==> src/rtl/plab4_net_router_input_terminal_queue_2dom.sv <==
// Terminal-port input buffer: one domain-tagged inbound stream split into two independent FIFOs.
// Define PLAB4_NET_TERMINAL_QUEUE_BYPASS_EN to let a message skip an empty FIFO in the same cycle.
module plab4_net_router_input_terminal_queue_2dom #(
  parameter int  p_router_id      = 0,
  parameter int  p_num_routers    = 8,
  parameter int  p_msg_nbits      = 44,
  parameter int  p_num_entries    = 2,
  parameter int  p_num_free_nbits = 2,
  localparam int c_dest_nbits     = $clog2(p_num_routers)
) (
  input  logic                        clk,
  input  logic                        reset,
  input  logic                        in_val,
  output logic                        in_rdy,
  input  logic                        in_domain,
  input  logic [p_msg_nbits-1:0]      in_msg,
  output logic                        out_val_d0,
  input  logic                        out_rdy_d0,
  output logic [p_msg_nbits-1:0]      out_msg_d0,
  output logic [c_dest_nbits-1:0]     dest_d0,
  output logic [p_num_free_nbits-1:0] num_free_d0,
  output logic                        out_val_d1,
  input  logic                        out_rdy_d1,
  output logic [p_msg_nbits-1:0]      out_msg_d1,
  output logic [c_dest_nbits-1:0]     dest_d1,
  output logic [p_num_free_nbits-1:0] num_free_d1
);

  localparam int c_addr_nbits = $clog2(p_num_entries);
  localparam int c_cnt_nbits  = c_addr_nbits + 1;
  localparam int c_free_max   = (1 << p_num_free_nbits) - 1;

  if (p_num_entries < 2 || (p_num_entries & (p_num_entries - 1)) != 0) begin : g_bad_entries
    $error("p_num_entries must be a power of two >= 2");
  end
  if (p_router_id < 0 || p_router_id >= p_num_routers) begin : g_bad_router_id
    $error("p_router_id out of range");
  end

  function automatic logic [p_num_free_nbits-1:0] sat_free(input logic [c_cnt_nbits-1:0] cnt);
    int free;
    free = p_num_entries - int'(cnt);
    if (free > c_free_max) free = c_free_max;
    return p_num_free_nbits'(free);
  endfunction

  logic [1:0]                             out_rdy_v;
  logic [1:0]                             val_v;
  logic [1:0]                             full_v;
  logic [1:0][p_msg_nbits-1:0]            msg_v;
  logic [1:0][c_dest_nbits-1:0]           dest_v;
  logic [1:0][p_num_free_nbits-1:0]       free_v;

  assign out_rdy_v = {out_rdy_d1, out_rdy_d0};

  for (genvar d = 0; d < 2; d++) begin : g_dom
    logic [c_addr_nbits-1:0] rd_ptr;
    logic [c_addr_nbits-1:0] wr_ptr;
    logic [c_cnt_nbits-1:0]  count;
    logic [p_msg_nbits-1:0]  mem [p_num_entries];
    logic [p_msg_nbits-1:0]  head_msg;
    logic                    sel;
    logic                    empty;
    logic                    full;
    logic                    enq;
    logic                    deq;
    logic                    head_val;

    assign sel   = in_val && (in_domain == (d != 0));
    assign empty = (count == '0);
    assign full  = (count == c_cnt_nbits'(p_num_entries));
    assign deq   = !empty && out_rdy_v[d];

`ifdef PLAB4_NET_TERMINAL_QUEUE_BYPASS_EN
    logic bypass;
    // A message consumed straight through the bypass never touches storage.
    assign bypass   = empty && sel;
    assign head_val = !empty || bypass;
    assign head_msg = empty ? in_msg : mem[rd_ptr];
    assign enq      = sel && !full && !(bypass && out_rdy_v[d]);
`else
    assign head_val = !empty;
    assign head_msg = mem[rd_ptr];
    assign enq      = sel && !full;
`endif

    always_ff @(posedge clk) begin
      if (enq) mem[wr_ptr] <= in_msg;
    end

    always_ff @(posedge clk or posedge reset) begin
      if (reset) begin
        rd_ptr <= '0;
        wr_ptr <= '0;
        count  <= '0;
      end else begin
        if (enq) wr_ptr <= wr_ptr + 1'b1;
        if (deq) rd_ptr <= rd_ptr + 1'b1;
        if (enq && !deq)      count <= count + 1'b1;
        else if (deq && !enq) count <= count - 1'b1;
      end
    end

    // Destination is masked while empty so stale entries never reach the controller.
    assign val_v[d]  = head_val;
    assign msg_v[d]  = head_msg;
    assign dest_v[d] = head_val ? head_msg[p_msg_nbits-1 -: c_dest_nbits] : '0;
    assign free_v[d] = sat_free(count);
    assign full_v[d] = full;
  end

  assign in_rdy      = !full_v[in_domain];

  assign out_val_d0  = val_v[0];
  assign out_msg_d0  = msg_v[0];
  assign dest_d0     = dest_v[0];
  assign num_free_d0 = free_v[0];
  assign out_val_d1  = val_v[1];
  assign out_msg_d1  = msg_v[1];
  assign dest_d1     = dest_v[1];
  assign num_free_d1 = free_v[1];

endmodule

==> config.mk <==
export PLATFORM = asap7
export DESIGN_NAME = plab4_net_router_input_terminal_queue_2dom
export DESIGN_NICKNAME = d
export VERILOG_FILES = /design/src/rtl/plab4_net_router_input_terminal_queue_2dom.sv
export SDC_FILE = /design/constraint.sdc
export NUM_CORES = 1
export LEC_CHECK = 0
export CORE_UTILIZATION = 50
export CORNER = TC
export CTS_BUF_LIST = BUFx16f_ASAP7_75t_R
export DETAILED_ROUTE_END_ITERATION = 7
export DONT_BUFFER_PORTS = 1
export MAX_ROUTING_LAYER = M5
export PLACE_DENSITY = 0.8
export SYNTH_ARGS = -nofsm -noshare
export SYNTH_HDL_FRONTEND = slang
export SYNTH_SLANG_ARGS = --single-unit
==> constraint.sdc <==
# times in ps, capacitances in fF
create_clock -name clk -period 250 [get_ports clk]
set_input_delay 12.5 -clock clk [delete_from_list [all_inputs] [get_ports clk]]
set_output_delay 12.5 -clock clk [all_outputs]
set_load 3 [all_outputs]
==> results.rst, run 1 <==
.. list-table::
   :header-rows: 1

   * - Metric
     - Value
   * - Buf+Inv Stages, Crit Path
     - 4
   * - Post-layout nets
     - 1178
   * - Avg WL per Cell
     - 2.29 um
   * - Launch point of the worst path
     - g_dom[1].count[0]$_DFFE_PP0P_
   * - Max_slew headroom
     - 0.685
   * - Clock tree from TritonCTS
     - done
   * - Max rail drop VDD
     - 12300 uV
   * - Worst Path Max Fanout
     - 13
   * - Final count of negative-setup-slack endpoints
     - 65
   * - Routed wire length
     - 2.87 mm
   * - Setup TNS after final layout
     - -231 ps
   * - Part of the power in combinational logic
     - 0.487
   * - Largest net degree at the start of global routing
     - 55
   * - Commonest cells after routing, fill and taps aside
     - BUFx2 (188), DFFHQNx1 (176), OA21x2 (134)
   * - Number of rows in the core area
     - 57
   * - Crit end category
     - flop
   * - Power after layout
     - 5.72 mW
   * - Number of antenna repair diodes
     - 0
   * - Avg Cell Area, Syn
     - 0.131 um2
   * - Vias in the first global route
     - 8039
   * - Final count of hold timing violations
     - 0
   * - PortBufs
     - 0
   * - Slowest stage cell on the critical path
     - DFFASRHQNx1
   * - Detailed Route Iter0 Violations
     - 162
   * - Router iterations before antenna repair
     - 3
   * - Maximum buffer depth of the clock tree
     - 2
   * - GRT M3 Usage
     - 0.211
   * - Switch share
     - 0.370
   * - Achievable clock frequency
     - 3840 MHz
   * - Number of design rule violations left after detail routing
     - 0
   * - Synthesis-stage register bit count
     - 184
   * - Fraction of M4 tracks used by global routing
     - 0.0369
   * - Number of buffers created by CTS
     - 17
   * - Register share of total power
     - 0.356
   * - Setup slack on the worst flop-to-flop path
     - -11 ps
   * - Width of the die
     - 17.6 um
   * - Clk pin slew, worst setup/hold paths
     - 13 ps
   * - Largest incremental delay on the critical path
     - 67 ps
   * - DIE AREA
     - 310 um2
   * - Detailed Place HPWL
     - 1.50 mm
   * - Power density over the cells
     - 37800 nW/um2
   * - Finished layout cell area
     - 151 um2
   * - CP cell instances
     - INVx2 > OA211x2 > BUFx6f > BUFx16f > NOR2x1 > AO21x1 > BUFx2
   * - Most frequent standard cell in the layout excluding fill and tap cells
     - BUFx2
   * - I/O pin count
     - 151
   * - Fraction of layout instances using a drive strength above 1
     - 0.493
   * - Number of H-tree levels
     - 4
   * - End point of the critical path
     - g_dom[1].mem[0][8]$_DFFE_PP_
   * - GRT overflow
     - 0
   * - Global placement routability congestion
     - 0.577
   * - Final clock period utilization by the worst path
     - 1.04
   * - Max-slew violation total from the final report
     - 0
   * - Total global routing track utilization
     - 0.137
   * - Wire length of the first global-routing pass
     - 4.16 mm
   * - Cell count of the worst reg-to-reg path
     - 7
   * - Via count of the routed design
     - 9013
   * - Clock latency reported for the late side of the worst-skew pair
     - 64 ps
   * - Height of the chip
     - 17.6 um
   * - Post-DP Area
     - 122 um2
   * - Share of the yosys chip area belonging to registers
     - 0.446
   * - GR Layer Usage M2
     - 0.244
   * - Failing checks
     - setup timing
   * - Nature of the critical path startpoint
     - flop
   * - Critical Path AT
     - 309 ps
   * - Starting density of the core
     - 0.509
   * - Leakage power figure
     - 133 nW
   * - Count of max-cap constraint violations
     - 0
   * - Type of the worst min-delay path
     - in2reg
   * - Clock Skews
     - 9.90 ps
   * - Clock network fraction of design power
     - 0.158
   * - Time the final worst path needs with I/O delays and setup
     - 261 ps
   * - Utilization of the core after routing
     - 0.633
   * - Depth of the critical timing path with buffers and inverters included
     - 7
   * - Most crowded layer after global routing
     - M2
   * - Clock root buffer
     - BUFx16f
   * - Switching power summed over all nets
     - 2.12 mW
   * - Critical path class
     - reg2reg
   * - Internal Dissipation
     - 3.60 mW
   * - End of the worst register-to-register path
     - g_dom[1].mem[0][8]$_DFFE_PP_
   * - Clock Sinks
     - 184
   * - Measured slew at the worst slew-check pin
     - 101 ps
   * - Cell area after synthesis
     - 122 um2
   * - RSZ-0062 raised after global routing
     - true
   * - Top delay family on crit path
     - buffers and inverters
   * - Cell variety after synth
     - 30
   * - Async set-or-reset flop fraction in the synthesized netlist
     - 0.0435
   * - Routed Antenna Nets
     - 0
   * - Setup WS post-layout
     - -10.6 ps
   * - Pre-CTS WS
     - 12.0 ps
   * - Count of synthesis-stage warnings from yosys
     - 1
   * - Status
     - finished with violations
   * - Worst Path Required
     - 298 ps
   * - Area growth, synth to finish
     - 24.3%
   * - Post-DR vias/cell
     - 7.19
   * - Reg2Reg Launch Point
     - g_dom[1].count[0]$_DFFE_PP0P_
   * - Floorplan Core Area
     - 239 um2
   * - Count of mapped cells out of synthesis
     - 929
   * - Primary FF master, synth
     - DFFHQNx1
[synth_stat cells (2+ instances only)]
| master | instances | area [um2] |
|---|---|---|
| DFFHQNx1 | 176 | 51.3 |
| BUFx3 | 9 | 0.787 |
| AOI21x1 | 44 | 5.13 |
| INVx2 | 2 | 0.117 |
| AO21x2 | 80 | 8.16 |
| AO21x1 | 55 | 4.81 |
| OA211x2 | 3 | 0.350 |
| AND3x1 | 48 | 4.20 |
| BUFx6f | 11 | 1.60 |
| AND2x4 | 2 | 0.292 |
| NAND2x1 | 138 | 12.1 |
| BUFx2 | 43 | 3.13 |
| OR3x1 | 4 | 0.350 |
| NOR2x1 | 45 | 3.94 |
| OA21x2 | 134 | 13.7 |
| BUFx12f | 6 | 1.57 |
| AO32x1 | 2 | 0.233 |
| DFFASRHQNx1 | 8 | 3.03 |
| AND2x2 | 9 | 0.787 |
| XNOR2x2 | 4 | 0.642 |
| BUFx4f | 3 | 0.350 |
| INVx1 | 95 | 4.16 |
[worst min path at each step]
stage / start / to / slack, ps / cells after the start
2_1_floorplan: reset / g_dom[0].count[0]$_DFFE_PP0P_ / 8 / 1
3_3_place_gp: reset / g_dom[1].count[1]$_DFFE_PP0P_ / 14 / 1
3_5_place_dp: reset / g_dom[1].count[1]$_DFFE_PP0P_ / 15 / 1
4_1_cts: in_msg[26] / g_dom[1].mem[1][26]$_DFFE_PP_ / 0.004 / 3
5_1_grt: in_msg[26] / g_dom[1].mem[1][26]$_DFFE_PP_ / 0.3 / 3
6_report: out_rdy_d0 / g_dom[0].count[0]$_DFFE_PP0P_ / 2 / 3
[metal layers]
layer | routed length (um) | part of all wire
M5 | 75 | 0.026
M4 | 343 | 0.12
M7 | 0 | 0
M6 | 0 | 0
M2 | 1090 | 0.38
M3 | 1360 | 0.47
[kinds of logic after synthesis]
| group | count (synthesis) | share of synthesized area |
|---|---|---|
| flip-flops | 184 | 0.446 |
| buffers and inverters | 170 | 0.0968 |
| AND/OR/NAND/NOR | 248 | 0.180 |
| AO/OA/AOI/OAI | 320 | 0.269 |
| other | 1 | 0.000359 |
| XOR/XNOR | 6 | 0.00802 |
[through the flow]
| step | hold slack, ps | instances |
|---|---|---|
| 5_1_grt | 0.344 | 1253 |
| 4_1_cts | 0.00396 | 1239 |
| 2_1_floorplan | 8.08 | 936 |
| 6_report | 1.85 | 1253 |
| 3_3_place_gp | 14.3 | 1006 |
| 3_5_place_dp | 14.5 | 1006 |
[layout make-up]
class	count	area [um2]
multi-input cells	574	58.6
flip-flops and latches	184	54.4
fillers	1066	87.9
inverters	98	4.37
tie cells	8	0.350
repair buffers	245	23.2
clock inverters	11	1.05
well taps	114	3.32
clock buffers	19	6.09
[worst register-to-register path, stage by stage, from the launching register on]
cell and delay (ps):
DFFASRHQNx1 67, INVx2 12, OA211x2 55, BUFx6f 33, BUFx16f 25, NOR2x1 17
AO21x1 19, BUFx2 18
[state kept, by name (all words and copies together), names as in the netlist]
register      flops
g_dom.rd_ptr      2
g_dom.wr_ptr      2
g_dom.mem       176
g_dom.count       4
[power by group through the flow]
stage / clock, mW / sequential [mW] / combinational (mW)
detailed placement: 0 / 2.02 / 2.27
global placement: 0 / 2.01 / 2.26
floorplan: 0 / 1.99 / 2.12
CTS: 0.906 / 2.02 / 2.64
finish: 0.902 / 2.03 / 2.78
global route: 0.931 / 2.05 / 2.89
[timing repair]
action                                 4_1_cts  5_1_grt
hold buffers                               190        3
gates resized for setup                     54       43
pin swaps                                   18       26
cloned                                       7        9
endpoints found under the hold margin      191        4
setup endpoints to repair                   47      108
setup buffers                                6        7
Note: power is estimated with default switching activity, not from simulation.
==> run 2, diff against run 1 <==
--- a/config.mk
+++ b/config.mk
@@ -5,13 +5,14 @@
 export SDC_FILE = /design/constraint.sdc
 export NUM_CORES = 1
 export LEC_CHECK = 0
-export CORE_UTILIZATION = 50
+export CORE_UTILIZATION = 25
 export CORNER = TC
 export CTS_BUF_LIST = BUFx16f_ASAP7_75t_R
 export DETAILED_ROUTE_END_ITERATION = 7
 export DONT_BUFFER_PORTS = 1
+export HOLD_SLACK_MARGIN = 6.0
 export MAX_ROUTING_LAYER = M5
-export PLACE_DENSITY = 0.8
+export PLACE_DENSITY = 0.52
 export SYNTH_ARGS = -nofsm -noshare
 export SYNTH_HDL_FRONTEND = slang
 export SYNTH_SLANG_ARGS = --single-unit
==> run 2 against run 1 <==
Net effect:
- the run still ends with setup timing unresolved
- power shrank 2.3%
- sequential cell count unchanged
- wire length is 5.5% higher
- die area increased by 87%
- setup slack got worse by 18 ps
- hold slack better by 8.1 ps
- fmax decreased by 6.3%
- register-to-register slack got worse by 18 ps
- sequential power about the same
- combinational power down 4%
- sequential share of layout area decreased by 0.17 points
- count of clock-buffer cells in the layout down 1
- critical path type unchanged
==> results.rst, run 2 (same netlist as run 1, synthesis figures left out) <==
.. list-table::
   :header-rows: 1

   * - Metric
     - Value
   * - Wire length on M3
     - 1.39 mm (was 1.36 mm)
   * - Starting density of the core
     - 0.253 (was 0.509)
   * - Clk pin slew, worst setup/hold paths
     - 13 ps (about the same)
   * - Largest net degree at the start of global routing
     - 49 (was 55)
   * - Number of antenna repair diodes
     - 0 (unchanged)
   * - Global placement routability congestion
     - 0.562 (was 0.577)
   * - Wire length of the first global-routing pass
     - 4.46 mm (was 4.16 mm)
   * - Detailed Place HPWL
     - 1.88 mm (was 1.50 mm)
   * - Final count of hold timing violations
     - 0 (unchanged)
   * - Setup TNS after final layout
     - -810 ps (was -231 ps)
   * - Leakage power figure
     - 131 nW (was 133 nW)
   * - Power density over the cells
     - 36700 nW/um2 (was 37800 nW/um2)
   * - Width of the die
     - 24.1 um (was 17.6 um)
   * - Floorplan Core Area
     - 482 um2 (was 239 um2)
   * - Status
     - finished with violations (unchanged)
   * - Pre-CTS WS
     - 15.2 ps (was 12.0 ps)
   * - Routed wire length
     - 3.02 mm (was 2.87 mm)
   * - Clock latency reported for the late side of the worst-skew pair
     - 63 ps (was 64 ps)
   * - Power after layout
     - 5.59 mW (was 5.72 mW)
   * - I/O pin count
     - 151 (unchanged)
   * - Reg2Reg Launch Point
     - g_dom[1].count[1]$_DFFE_PP0P_ (was g_dom[1].count[0]$_DFFE_PP0P_)
   * - Post-DP Area
     - 125 um2 (was 122 um2)
   * - Height of the chip
     - 24.1 um (was 17.6 um)
   * - Post-layout nets
     - 1191 (was 1178)
   * - Worst hold margin
     - 9.92 ps (was 1.85 ps)
   * - Max-slew violation total from the final report
     - 0 (unchanged)
   * - Critical Path AT
     - 325 ps (was 309 ps)
   * - Cell count after placement
     - 1071 (was 1006)
   * - Final clock period utilization by the worst path
     - 1.11 (was 1.04)
   * - Nature of the critical path startpoint
     - flop (unchanged)
   * - Total global routing track utilization
     - 0.0817 (was 0.137)
   * - Number of buffers created by CTS
     - 17 (unchanged)
   * - Clock Sinks
     - 184 (unchanged)
   * - GRT overflow
     - 0 (unchanged)
   * - Commonest cells after routing, fill and taps aside
     - BUFx2 (193), DFFHQNx1 (176), OA21x2 (134) (was BUFx2 (188), DFFHQNx1 (176), OA21x2 (134))
   * - Measured slew at the worst slew-check pin
     - 154 ps (was 101 ps)
   * - Clock root buffer
     - BUFx16f (unchanged)
   * - Clock Skews
     - 7.06 ps (was 9.90 ps)
   * - Post-DR vias/cell
     - 6.51 (was 7.19)
   * - Type of the worst min-delay path
     - in2reg (unchanged)
   * - Routed Antenna Nets
     - 0 (unchanged)
   * - Router iterations before antenna repair
     - 3 (unchanged)
   * - Launch point of the worst path
     - g_dom[1].count[1]$_DFFE_PP0P_ (was g_dom[1].count[0]$_DFFE_PP0P_)
   * - Most frequent standard cell in the layout excluding fill and tap cells
     - BUFx2 (unchanged)
   * - Number of H-tree levels
     - 4 (unchanged)
   * - M2 Wirelength
     - 1.33 mm (was 1.09 mm)
   * - Flip-flop count of the largest register after layout
     - 176 (unchanged)
   * - Detailed Route Iter0 Violations
     - 98 (was 162)
   * - Worst Path Max Fanout
     - 48 (was 13)
   * - Achievable clock frequency
     - 3600 MHz (was 3840 MHz)
   * - DIE AREA
     - 579 um2 (was 310 um2)
   * - Setup WS post-layout
     - -28.1 ps (was -10.6 ps)
   * - M4 routed wirelength
     - 235 um (was 343 um)
   * - RSZ-0062 raised after global routing
     - true (unchanged)
   * - Clock tree from TritonCTS
     - done (unchanged)
   * - Fraction of layout instances using a drive strength above 1
     - 0.477 (was 0.493)
   * - Vias in the first global route
     - 8026 (was 8039)
   * - Utilization of the core after routing
     - 0.316 (was 0.633)
   * - Maximum buffer depth of the clock tree
     - 2 (unchanged)
   * - Failing checks
     - setup timing (unchanged)
   * - Final count of negative-setup-slack endpoints
     - 88 (was 65)
   * - Biggest register
     - g_dom.mem (unchanged)
   * - Count of max-cap constraint violations
     - 0 (unchanged)
   * - Highest metal layer with signal wires
     - M5 (unchanged)
   * - Avg WL per Cell
     - 2.30 um (was 2.29 um)
   * - Via count of the routed design
     - 8568 (was 9013)
   * - Finished layout cell area
     - 152 um2 (was 151 um2)
   * - PortBufs
     - 0 (unchanged)
   * - Time the final worst path needs with I/O delays and setup
     - 278 ps (was 261 ps)
   * - Critical path class
     - reg2reg (unchanged)
   * - Max rail drop VDD
     - 12400 uV (was 12300 uV)
   * - Number of design rule violations left after detail routing
     - 0 (unchanged)
   * - Crit end category
     - flop (unchanged)
   * - Top flop regs
     - g_dom.mem x176, g_dom.count x4 (unchanged)
   * - Worst Hold Launch
     - in_msg[6] (was out_rdy_d0)
   * - Number of rows in the core area
     - 81 (was 57)
   * - Count of placed standard cells in the final layout, fillers left out
     - 1316 (was 1253)
   * - Max_slew headroom
     - 0.519 (was 0.685)
   * - Worst Path Required
     - 297 ps (was 298 ps)
   * - Area growth, synth to finish
     - 24.9% (was 24.3%)
run 2: changes by cell type in the layout (fill, tap and decap cells not counted), sizes merged:
cell	previous run	this run
INV	108	110
BUF	264	276
CKINVDC	1	2
run 2: layer usage:
metal / GRT usage / up-vias
M7: - / -
M6: - / 0
M3: 0.118 / 338
M5: 0.0170 / 0
M1: - / 3425
M4: 0.0291 / 91
M2: 0.144 / 4714
run 2: worst paths after layout:
path                                                  to  slack [ps]  cells past startpoint
max in group asynchronous    g_dom[0].wr_ptr$_DFFE_PP0P_         207                      6
hold / removal              g_dom[1].mem[0][6]$_DFFE_PP_          10                      4
setup / recovery           g_dom[1].mem[1][20]$_DFFE_PP_         -28                      5
min in group asynchronous  g_dom[1].count[1]$_DFFE_PP0P_          22                      6
setup reg to reg           g_dom[1].mem[1][20]$_DFFE_PP_         -28                      5
hold reg to reg            g_dom[1].mem[1][38]$_DFFE_PP_          65                      2
run 2: final cells by class:
| class | count | area, um2 |
|---|---|---|
| Fill cell | 2199 | 330 |
| Clock inverter | 14 | 1.62 |
| Clock buffer | 18 | 5.77 |
| Multi-Input combinational cell | 574 | 57.1 |
| Timing Repair Buffer | 258 | 23.8 |
| Tie cell | 8 | 0.350 |
| Sequential cell | 184 | 54.4 |
| Tap cell | 162 | 4.72 |
| Inverter | 98 | 4.37 |
run 2: critical path: stages (launching register included):
cell and delay, ps:
DFFASRHQNx1 67, INVx2 18, AO211x2 40, BUFx24 36, NAND2x1 31, OA21x2 26
run 2: timing repair:
item,in CTS,in global routing
endpoints found under the hold margin,192,0
hold buffers,193,0
gates cloned,4,6
pin swaps,11,6
setup endpoints to repair,72,113
setup buffers,7,3
resized for setup,33,23
run 2: where the power goes:
group,leakage [nW],total (mW),internal [mW],switching [mW]
logic,79.2,2.67,1.31,1.36
clock network,10.6,0.909,0.518,0.391
registers,41.7,2.01,1.69,0.318
==> run 3, diff against run 2 <==
--- a/config.mk
+++ b/config.mk
@@ -12,7 +12,7 @@
 export DONT_BUFFER_PORTS = 1
 export HOLD_SLACK_MARGIN = 6.0
 export MAX_ROUTING_LAYER = M5
-export PLACE_DENSITY = 0.52
+export SLEW_MARGIN = 10
 export SYNTH_ARGS = -nofsm -noshare
 export SYNTH_HDL_FRONTEND = slang
 export SYNTH_SLANG_ARGS = --single-unit
==> run 3 against run 2 <==
Net effect:
- the run still ends with setup timing unresolved
- core utilization increased by 1.1 points
- fmax up 4.9%
- sequential cell count did not move
- critical endpoint is now out_msg_d0[19]
- largest cell class unchanged
- highest routed layer unchanged
==> results.rst, run 3 (same netlist as run 1, synthesis figures left out) <==
.. list-table::
   :header-rows: 1

   * - Metric
     - Value
   * - Slowest stage cell on the critical path
     - DFFASRHQNx1 (unchanged)
   * - Clock latency reported for the late side of the worst-skew pair
     - 65 ps (was 63 ps)
   * - Fill cell instance count of the final layout
     - 2113 (was 2199)
   * - Clock Sinks
     - 184 (unchanged)
   * - Floorplan Core Area
     - 482 um2 (unchanged)
   * - Routed wire length
     - 3.06 mm (was 3.02 mm)
   * - Switching power summed over all nets
     - 2.18 mW (was 2.07 mW)
   * - Clock Skews
     - 9.92 ps (was 7.06 ps)
   * - Total global routing track utilization
     - 0.0825 (was 0.0817)
   * - Count of max-cap constraint violations
     - 0 (unchanged)
   * - Commonest cells after routing, fill and taps aside
     - BUFx2 (196), DFFHQNx1 (176), OA21x2 (134) (was BUFx2 (193), DFFHQNx1 (176), OA21x2 (134))
   * - Top flop regs
     - g_dom.mem x176, g_dom.count x4 (unchanged)
   * - M2 Wirelength
     - 1.27 mm (was 1.33 mm)
   * - Final count of hold timing violations
     - 0 (unchanged)
   * - Flip-flop count of the largest register after layout
     - 176 (unchanged)
   * - Avg WL per Cell
     - 2.30 um (about the same)
   * - Final clock period utilization by the worst path
     - 1.06 (was 1.11)
   * - Wire length of the first global-routing pass
     - 4.50 mm (was 4.46 mm)
   * - Clock network fraction of design power
     - 0.158 (was 0.163)
   * - Clk pin slew, worst setup/hold paths
     - 14 ps (was 13 ps)
   * - Type of the worst min-delay path
     - in2reg (unchanged)
   * - Internal Dissipation
     - 3.69 mW (was 3.51 mW)
   * - Critical Path AT
     - 253 ps (was 325 ps)
   * - Top delay family on crit path
     - flip-flops (unchanged)
   * - Failing checks
     - setup timing (unchanged)
   * - Part of the power in combinational logic
     - 0.495 (was 0.478)
   * - Post-DR vias/cell
     - 6.46 (was 6.51)
   * - Number of antenna repair diodes
     - 0 (unchanged)
   * - Area growth, synth to finish
     - 29.3% (was 24.9%)
   * - Maximum buffer depth of the clock tree
     - 2 (unchanged)
   * - Number of buffers created by CTS
     - 17 (unchanged)
   * - Power density over the cells
     - 37200 nW/um2 (was 36700 nW/um2)
   * - Leakage power figure
     - 138 nW (was 131 nW)
   * - Width of the die
     - 24.1 um (unchanged)
   * - Router iterations before antenna repair
     - 3 (unchanged)
   * - Wire length on M3
     - 1.40 mm (was 1.39 mm)
   * - Detailed Place HPWL
     - 1.83 mm (was 1.88 mm)
   * - Global placement routability congestion
     - 0.568 (was 0.562)
   * - I/O pin count
     - 151 (unchanged)
   * - Max_slew headroom
     - 0.695 (was 0.519)
   * - Worst Path Max Fanout
     - 8 (was 48)
   * - DIE AREA
     - 579 um2 (unchanged)
   * - Switch share
     - 0.371 (about the same)
   * - Max-slew violation total from the final report
     - 0 (unchanged)
   * - Register share of total power
     - 0.347 (was 0.359)
   * - Fraction of layout instances using a drive strength above 1
     - 0.512 (was 0.477)
   * - Crit end category
     - primary output (was flop)
   * - Post-layout nets
     - 1208 (was 1191)
   * - Clock tree from TritonCTS
     - done (unchanged)
   * - Height of the chip
     - 24.1 um (unchanged)
   * - Final count of negative-setup-slack endpoints
     - 83 (was 88)
   * - PortBufs
     - 0 (unchanged)
   * - Number of rows in the core area
     - 81 (unchanged)
   * - Nature of the critical path startpoint
     - flop (unchanged)
   * - Detailed Route Iter0 Violations
     - 100 (was 98)
   * - Sequential cell area
     - 54.4 um2 (unchanged)
   * - Buf+Inv Stages, Crit Path
     - 2 (unchanged)
   * - Worst Path Required
     - 238 ps (was 297 ps)
   * - M4 routed wirelength
     - 288 um (was 235 um)
   * - Worst hold margin
     - 7.94 ps (was 9.92 ps)
   * - Status
     - finished with violations (unchanged)
   * - CP cell instances
     - BUFx6f > BUFx12f > NAND2x2 > OA21x2 (was INVx2 > AO211x2 > BUFx24 > NAND2x1 > OA21x2)
   * - Starting density of the core
     - 0.253 (unchanged)
   * - Number of H-tree levels
     - 4 (unchanged)
   * - Time the final worst path needs with I/O delays and setup
     - 265 ps (was 278 ps)
   * - Pre-CTS WS
     - 4.99 ps (was 15.2 ps)
   * - Vias in the first global route
     - 8043 (was 8026)
   * - GRT overflow
     - 0 (unchanged)
   * - Largest net degree at the start of global routing
     - 37 (was 49)
   * - Max rail drop VDD
     - 17600 uV (was 12400 uV)
   * - RSZ-0062 raised after global routing
     - true (unchanged)
   * - Via count of the routed design
     - 8616 (was 8568)
   * - Achievable clock frequency
     - 3770 MHz (was 3600 MHz)
   * - Critical path class
     - reg2out (was reg2reg)
   * - Setup WS post-layout
     - -15.1 ps (was -28.1 ps)
   * - Routed Antenna Nets
     - 0 (unchanged)
   * - Clock root buffer
     - BUFx16f (unchanged)
   * - Biggest register
     - g_dom.mem (unchanged)
   * - Largest incremental delay on the critical path
     - 72 ps (was 67 ps)
   * - Most frequent standard cell in the layout excluding fill and tap cells
     - BUFx2 (unchanged)
   * - Area used by multi-input combinational logic
     - 59.1 um2 (was 57.1 um2)
   * - Number of design rule violations left after detail routing
     - 0 (unchanged)
   * - Measured slew at the worst slew-check pin
     - 97.6 ps (was 154 ps)
==> run 3: through the flow <==
stage / power [mW] / TNS, ps / cells / instance area [um2] / util
final: 5.87 / -780 / 1333 / 157 / 0.327
after CTS: 5.67 / -1153 / 1313 / 152 / 0.315
after detailed placement: 4.35 / 0 / 1066 / 125 / 0.259
after global placement: 4.34 / 0 / 1066 / 125 / 0.259
after global routing: 6.09 / -1650 / 1333 / 157 / 0.327
after floorplan: 4.11 / 0 / 936 / 122 / -
==> run 3: repair_timing <==
action                     CTS  global route
hold endpoints to repair   192             1
gates cloned                 8             8
hold buffers               195             1
resized for setup           58            74
setup buffers               12            16
setup endpoints to repair   74           105
pin swaps                   25            41
==> run 3: area by class of cell <==
class	instances	area share
inverter	98	0.0278
tie	8	0.00222
sequential	184	0.345
clock inverter	13	0.0107
timing repair buffer	275	0.170
multi-input combinational	574	0.376
tap	162	0.0300
clock buffer	19	0.0387
==> run 3: worst paths after layout <==
| kind | startpoint | end | slack, ps | cells after the start |
|---|---|---|---|---|
| worst max-delay path | g_dom[0].rd_ptr$_DFFE_PP0P_ | out_msg_d0[19] | -15 | 4 |
| worst min-delay path | in_msg[12] | g_dom[1].mem[1][12]$_DFFE_PP_ | 8 | 4 |
| worst max register to register | g_dom[0].count[0]$_DFFE_PP0P_ | g_dom[0].mem[1][17]$_DFFE_PP_ | 2 | 5 |
| worst min register to register | g_dom[1].mem[1][1]$_DFFE_PP_ | g_dom[1].mem[1][1]$_DFFE_PP_ | 66 | 2 |
| max in group asynchronous | reset | g_dom[1].rd_ptr$_DFFE_PP0P_ | 210 | 6 |
| min in group asynchronous | reset | g_dom[1].count[1]$_DFFE_PP0P_ | 19 | 6 |
==> run 3: worst min-delay path: cells and delay by family <==
kind	cells	cell delay, ps
AO/OA/AOI/OAI	1	24
buffers and inverters	3	53
==> run 3: power groups by stage <==
stage | combinational (mW) | clock, mW | sequential, mW
floorplan | 2.12 | 0 | 1.99
global placement | 2.33 | 0 | 2.01
detailed placement | 2.34 | 0 | 2.01
CTS | 2.72 | 0.943 | 2.01
global route | 3.05 | 0.973 | 2.06
finish | 2.90 | 0.926 | 2.03
==> run 3: per-layer routing <==
metal	part of all wire	vias up	global-route usage
M7	0	-	-
M4	0.094	96	0.0335
M2	0.42	4639	0.142
M3	0.46	422	0.118
M6	0	0	-
M5	0.032	0	0.0189
M1	-	3459	-
